[src/rtl/pwm_init_arbiter.sv]
// pwm_init_arbiter: clears the pixmap, loads the delay table and enables the
// PWM engine, sharing one registered write port with host requests.
module pwm_init_arbiter #(
  parameter logic [15:0] DELAY_BASE  = 16'h0010,
  parameter logic [15:0] DELAY_STEP  = 16'h0004,
  parameter logic [7:0]  CLEAR_VALUE = 8'h00
) (
  input  logic        cpu_clk,
  input  logic        reset,
  input  logic        start,
  output logic        busy,
  output logic        done,
  input  logic        host_req,
  input  logic [10:0] host_addr,
  input  logic [15:0] host_din,
  output logic        host_ack,
  output logic [10:0] pwm_addr,
  output logic [15:0] pwm_din,
  output logic        pwm_we
);

  typedef enum logic [2:0] {
    IDLE,
    CLR_PIX,
    LOAD_TBL,
    ENABLE,
    FIN
  } state_t;

  state_t      state, state_n;
  logic [9:0]  idx, idx_n;
  logic [10:0] addr_n;
  logic [15:0] din_n;
  logic        we_n, busy_n, done_n, ack_n;
  logic [15:0] tbl_val;

  assign tbl_val = DELAY_BASE + ({8'h00, idx[7:0]} * DELAY_STEP);

  always_comb begin
    state_n = state;
    idx_n   = idx;
    addr_n  = pwm_addr;
    din_n   = pwm_din;
    we_n    = 1'b0;
    busy_n  = 1'b0;
    done_n  = 1'b0;
    ack_n   = 1'b0;
    unique case (state)
      IDLE: begin
        if (start) begin
          state_n = CLR_PIX;
          idx_n   = '0;
        end else if (host_req && !host_ack) begin
          // host_ack gates a still-held req so writes are >= 2 cycles apart
          we_n   = 1'b1;
          ack_n  = 1'b1;
          addr_n = host_addr;
          din_n  = host_din;
        end
      end
      CLR_PIX: begin
        we_n   = 1'b1;
        busy_n = 1'b1;
        addr_n = {1'b0, idx};
        din_n  = {8'h00, CLEAR_VALUE};
        idx_n  = idx + 10'd1;
        if (idx == 10'd1023) state_n = LOAD_TBL;
      end
      LOAD_TBL: begin
        we_n   = 1'b1;
        busy_n = 1'b1;
        addr_n = {3'b100, idx[7:0]};
        din_n  = tbl_val;
        idx_n  = idx + 10'd1;
        if (idx[7:0] == 8'hFF) begin
          state_n = ENABLE;
          idx_n   = '0;
        end
      end
      ENABLE: begin
        we_n    = 1'b1;
        busy_n  = 1'b1;
        addr_n  = 11'h755;
        din_n   = 16'h0023;
        state_n = FIN;
      end
      FIN: begin
        done_n  = 1'b1;
        state_n = IDLE;
      end
      default: state_n = IDLE;
    endcase
  end

  always_ff @(posedge cpu_clk) begin
    if (reset) begin
      state    <= IDLE;
      idx      <= '0;
      busy     <= 1'b0;
      done     <= 1'b0;
      host_ack <= 1'b0;
      pwm_we   <= 1'b0;
      pwm_addr <= '0;
      pwm_din  <= '0;
    end else begin
      state    <= state_n;
      idx      <= idx_n;
      busy     <= busy_n;
      done     <= done_n;
      host_ack <= ack_n;
      pwm_we   <= we_n;
      pwm_addr <= addr_n;
      pwm_din  <= din_n;
    end
  end

endmodule

[config.mk]
export PLATFORM = asap7
export DESIGN_NAME = pwm_init_arbiter
export DESIGN_NICKNAME = d
export VERILOG_FILES = /design/src/rtl/pwm_init_arbiter.sv
export SDC_FILE = /design/constraint.sdc
export NUM_CORES = 1
export LEC_CHECK = 0
export BUFFER_PORTS_ARGS = -buffer_cell BUFx4_ASAP7_75t_R
export CORE_MARGIN = 1
export CORE_UTILIZATION = 54
export CORNER = TC
export CTS_CLUSTER_DIAMETER = 40
export DETAILED_ROUTE_END_ITERATION = 6
export GPL_ROUTABILITY_DRIVEN = 0
export PLACE_DENSITY = 0.83
export SLEW_MARGIN = 20
export SYNTH_ARGS = -nofsm -noshare
export SYNTH_HDL_FRONTEND = slang
export SYNTH_SLANG_ARGS = --single-unit
[constraint.sdc]
# times in ps, capacitances in fF
create_clock -name cpu_clk -period 285 [get_ports cpu_clk]
set_clock_uncertainty 10 [all_clocks]
set_input_delay 14.25 -clock cpu_clk [delete_from_list [all_inputs] [get_ports cpu_clk]]
set_output_delay 14.25 -clock cpu_clk [all_outputs]
set_load 2 [all_outputs]
==> run metrics, run 1 <==
post-synthesis compound-gate area fraction 0.346; setup TNS 0 ps; Final min period 275 ps; Max Fclk 3.64 GHz; Power Density 20100 nW/µm²; hold crit path type input pin to register; Synth Cell Area 31.8 µm²; die area 93.6 µm²; largest net degree at the start of global routing 24; Worst-path clk slew 40 ps; Syn Inst Count 247; first-pass GRT wire length 1.12 mm; Skew-Pair Late Insertion Delay 56 ps; CP Capture Type register; Arrival @ worst endpoint 305 ps; hold slack 2.96 ps; DRC Markers 0; worst slew pin tran 108 ps; Final Max Slew Viols 0; HPWL Detailed 514 µm; count of final setup violators 0; WL M4 84 µm; Mapped Nets 278; TritonRoute pass-1 iters 3; share of cells above drive strength 1 0.457; RSZ-0062 raised after global routing no; Tot Pwr 871 µW; wl on M2 247 µm; vias per cell 6.59; Wirelength per Cell 1.82 µm; Starting Density 0.553; xor-xnor portion of the synthesized cell area 0.0202; crit path max fanout 15; Setup CP Type register to register; VDD IR max 4270 µV; top_reg_cell synth DFFHQNx1; I/O Pins 62; floorplan row count 28; Max transition margin 0.661; Final Hold Viols 0; H-tree levels 2; Yosys top cell by area DFFHQNx1; yosys warns 1; r2r startpoint state[2]; status completed; crit path to pwm_din[5]; Post-synth top cells INVx1 (52), DFFHQNx1 (44), AO21x1 (24), OA211x2 (23), BUFx2 (16); post-synth cell types 30; DRT antenna net count 0; Core ar. 57.6 µm²; r2r endpoint pwm_din[5]; simple-gate share of the synthesized area 0.115; critical path startpoint state[2]; area grow syn2layout 35.8%; synthesized flop and latch total 44; most frequent cell after synthesis INVx1; DR WL M3 351 µm; R2R Setup Slk 10 ps; synth top area cells DFFHQNx1 (40%), OA211x2 (8.4%), INVx1 (7.1%); count of input and output buffers 61; grt ovf 0; # diodes 0; drt total wl 737 µm; Avg Cell Area, Syn 0.129 µm²; DR iter-0 viols 95; Total GRT Usage 0.0964; largest family of logic cells by synthesized area compound AO/OA/AOI/OAI gates; final net count 380; die height 9.68 µm; Crit path required time 315 ps; Max clock buf depth 2; clock root buffer BUFx2; R2R depth 4; vias in the first global route 2469; clk sinks 44; via count 2674; sequential-to-total area share from yosys stat 0.403; fin crit share 0.964; Adder-Cell Fraction of Synth Area 0; placed inst area 39.6 µm²; Max-cap violations 0; Die W 9.68 µm; Yosys top cell area share 0.403; CP startpoint kind register; Async SR Flop Fraction 0; clock buffer count from CTS 5; Leak Pwr 0.0391 µW; CTS tree done; fin area 43.2 µm²
[placed cells by master, fill, tap and decap left out, types with 4 or more instances in the layout]
master,count
BUFx2,43
AO21x1,24
NOR2x1,5
AOI22x1,4
BUFx3,13
BUFx4,61
AND3x1,4
INVx1,52
OAI21x1,7
AND4x1,4
AO32x1,14
OA211x2,23
NAND2x1,9
OR3x1,4
DFFHQNx1,44
AOI221x1,8
AO22x1,4
[logic make-up (layout without fill, tap and decap cells)]
group                     count (synthesis)  after routing
AOI/OAI and AO/OA                        91             91
and+or+nand+nor                          38             38
xor gates and xnor gates                  4              4
DFF                                      44             44
buffers and inverters                    70            173
[where the power goes]
part,switching (µW),internal (µW),leakage [µW],total (µW)
clock network,58.8,53.5,0.00109,112
logic,228,223,0.0282,451
registers,26.9,280,0.00985,307
[per-stage QoR]
stage,instances,worst slack [ps],utilization
floorplan,247,14.8,-
global placement,360,28.6,0.687
detailed placement,360,24.3,0.687
CTS,399,14.9,0.742
global route,406,0.583,0.751
finish,406,10.3,0.751
[registers in the layout (all words and copies together), names as in the netlist]
| name | count |
|---|---|
| done | 1 |
| pwm_we | 1 |
| host_ack | 1 |
| idx | 10 |
| state | 3 |
| pwm_addr | 11 |
| pwm_din | 16 |
| busy | 1 |
[critical path, cell delays in order (launching register included)]
cell	delay, ps
DFFHQNx1	96
NAND2x1	76
BUFx3	42
AOI22x1	14
AOI221x1	18
[area by class of cell]
class                      count  area, µm²
multi-input combinational    133       15.3
fill                         274       14.3
sequential                    44       12.8
timing repair buffer         113       10.3
inverter                      52       2.27
tap                           56       1.63
clock buffer                   8      0.889
[metal layers]
layer  global-route usage  part of all wire
M7                      0                 0
M6                      0                 0
M5                 0.0423             0.072
M4                 0.0315              0.11
M3                  0.189              0.48
M2                  0.209              0.34
[what timing repair did]
action	in CTS	in global routing
hold buffers	31	7
resized for setup	0	0
endpoints found under the hold margin	24	7
setup buffers	0	0
[how the worst min path moves through the flow]
stage,startpoint,end,slack (ps),cells after the start
final,host_addr[7],pwm_addr[7],3,3
after global routing,host_addr[7],pwm_addr[7],0.2,3
after CTS,host_din[9],pwm_din[9],0.4,3
after detailed placement,host_din[14],pwm_din[14],36,2
after global placement,host_din[15],pwm_din[15],36,2
after floorplan,host_din[11],pwm_din[11],11,1
Power figures use the tool's default switching activity.
==> run 2: changes to the inputs <==
Settings changed: ABC_AREA from default to 1, CORE_UTILIZATION 54 to 55, PLACE_DENSITY 0.83 to 0.84, RECOVER_POWER from default to 25.
==> run metrics, run 2 <==
status completed; Max clock buf depth 2 (unchanged); Top reg by flops pwm_din; xor-xnor portion of the synthesized cell area 0.0184 (-0.00180); Async SR Flop Fraction 0 (unchanged); Mapped Nets 314 (+13%); area grow syn2layout 33.5%; Fillers 298 (+8.8%); grt ovf 0 (unchanged); simple-gate share of the synthesized area 0.199 (+0.0841); Max transition margin 0.788 (+0.127); Synth Cell Area 34.9 µm² (+9.8%); yosys warns 1 (unchanged); fin crit share 0.948 (-0.0156); synthesized flop and latch total 44 (unchanged); M4 usage 0.0288 (-0.00277); Adder-Cell Fraction of Synth Area 0 (unchanged); clock buffer count from CTS 5 (unchanged); Post-synth top cells INVx1 (49), DFFHQNx1 (44), OA21x2 (34), AO21x1 (23), NAND2x1 (20); H-tree levels 2 (unchanged); commonest cells after routing, fill and taps aside BUFx4 (61), BUFx2 (51), INVx1 (49); commonest non-fill, non-tap cell in the layout BUFx4; TritonRoute pass-1 iters 2 (-1); hold crit path type input pin to register; post-synthesis compound-gate area fraction 0.298 (-0.0485); via count 2890 (+8.1%); Core ar. 62.2 µm² (+8.0%); Multi-input gate area 18.0 µm² (+18%); DRT antenna net count 0 (unchanged); post-synth cell types 29 (-3.3%); fin area 46.6 µm² (+7.9%); Skew-Pair Late Insertion Delay 56 ps (about the same); R2R Setup Slk 15 ps (+4 ps); Max Fclk 3.70 GHz (+1.6%); Max-cap violations 0 (unchanged); crit path max fanout 13 (-2); largest family of logic cells by synthesized area compound AO/OA/AOI/OAI gates; drt total wl 774 µm (+5.0%); clock root buffer BUFx2; synth top area cells DFFHQNx1 (37%), OA21x2 (9.9%), INVx1 (6.1%); placed inst area 42.5 µm² (+7.3%); RSZ-0062 raised after global routing no; die height 9.97 µm (+3.0%); Crit path required time 321 ps (+6 ps); vias in the first global route 2652 (+7.4%); floorplan row count 29 (+3.6%); most frequent cell after synthesis INVx1; DR iter-0 viols 49 (-48%); Yosys top cell by area DFFHQNx1; largest net degree at the start of global routing 22 (-8.3%); Final min period 270 ps (-4.46 ps); # diodes 0 (unchanged); final net count 422 (+11%); worst slew pin tran 67.9 ps (-40.6 ps); count of final setup violators 0 (unchanged); CP Capture Type register; share of cells above drive strength 1 0.452 (-0.00561); busiest grt layer M2; Worst-path clk slew 42 ps (+2 ps); top_reg_cell synth DFFHQNx1; sequential-to-total area share from yosys stat 0.367 (-0.0360); Avg Cell Area, Syn 0.123 µm² (-4.2%); M3 usage 0.204 (+0.0151); biggest regs pwm_din (16), pwm_addr (11), idx (10); DRC Markers 0 (unchanged); VDD IR max 5850 µV (+37%); Arrival @ worst endpoint 307 ps (+2 ps); Final Hold Viols 0 (unchanged); Final Max Slew Viols 0 (unchanged); Yosys top cell area share 0.367 (-0.0360); Die W 9.97 µm (+3.0%); clk sinks 44 (unchanged); Starting Density 0.562 (+0.00936); register area 12.8 µm² (unchanged); HPWL Detailed 562 µm (+9.5%); setup TNS 0 ps (unchanged); count of input and output buffers 61 (unchanged); die area 99.4 µm² (+6.2%); first-pass GRT wire length 1.23 mm (+10%); Setup CP Type register to register; Largest register FFs 16 (unchanged); I/O Pins 62 (unchanged); Wirelength per Cell 1.72 µm (-5.2%); Syn Inst Count 283 (+15%); CTS tree done; Leak Pwr 0.0418 µW (+7.0%); Power Density 20400 nW/µm² (+1.4%); M2 usage 0.208 (-0.00134); CP startpoint kind register; vias per cell 6.42 (-2.5%); Total GRT Usage 0.0976 (+0.00119)
-- run 2: worst paths after layout --
kind	from	cells past startpoint	to
worst min register to register	pwm_din[1]	1	pwm_din[1]
worst min-delay path	host_addr[0]	5	pwm_addr[0]
worst max-delay path	state[0]	8	pwm_din[9]
worst max register to register	state[0]	8	pwm_din[9]
-- run 2: what timing repair did --
| item | CTS | global route |
|---|---|---|
| setup buffers | 0 | 0 |
| gates resized for setup | 0 | 0 |
| hold endpoints to repair | 36 | 1 |
| hold buffers | 43 | 1 |
| endpoints found under the setup margin | 0 | 0 |
-- run 2: metrics by stage --
stage / hold WS [ps] / cells / util / total power (µW) / setup WS [ps]
floorplan: 12.4 / 283 / - / 715 / 23.2
global placement: 36.7 / 398 / 0.683 / 818 / 25.9
detailed placement: 36.9 / 398 / 0.683 / 824 / 22.4
CTS: 1.44 / 449 / 0.749 / 952 / 14.6
global route: 0.368 / 450 / 0.750 / 983 / 5.63
finish: 2.36 / 450 / 0.750 / 953 / 14.8
-- run 2: critical path, stage by stage (launching register included) --
cell      delay (ps)
DFFHQNx1          79
NAND2x2           32
NAND2x2           12
INVx1             12
AOI21x1           18
BUFx3             36
AO21x1            29
AOI21x1           12
BUFx2             19
-- run 2: cell families after synthesis --
| family | Yosys count |
|---|---|
| AO/OA/AOI/OAI | 94 |
| buffers and inverters | 72 |
| AND/OR/NAND/NOR | 69 |
| flip-flops | 44 |
| XOR/XNOR | 4 |
-- run 2: per-layer routing --
metal	routed length (µm)	vias to the layer above
M1	-	1138
M5	31	0
M3	391	199
M4	74	44
M6	0	0
M7	0	-
M2	277	1509
-- run 2: power by group --
| group | internal (µW) | switching [µW] |
|---|---|---|
| registers | 268 | 26.9 |
| logic | 241 | 295 |
| clock network | 62.3 | 60.4 |
| total | 571 | 382 |
-- run 2: layout make-up --
cell class                 count  area share
multi-input combinational    167       0.386
sequential                    44       0.275
timing repair buffer         119       0.229
inverter                      54      0.0522
tap                           58      0.0363
clock buffer                   8      0.0213
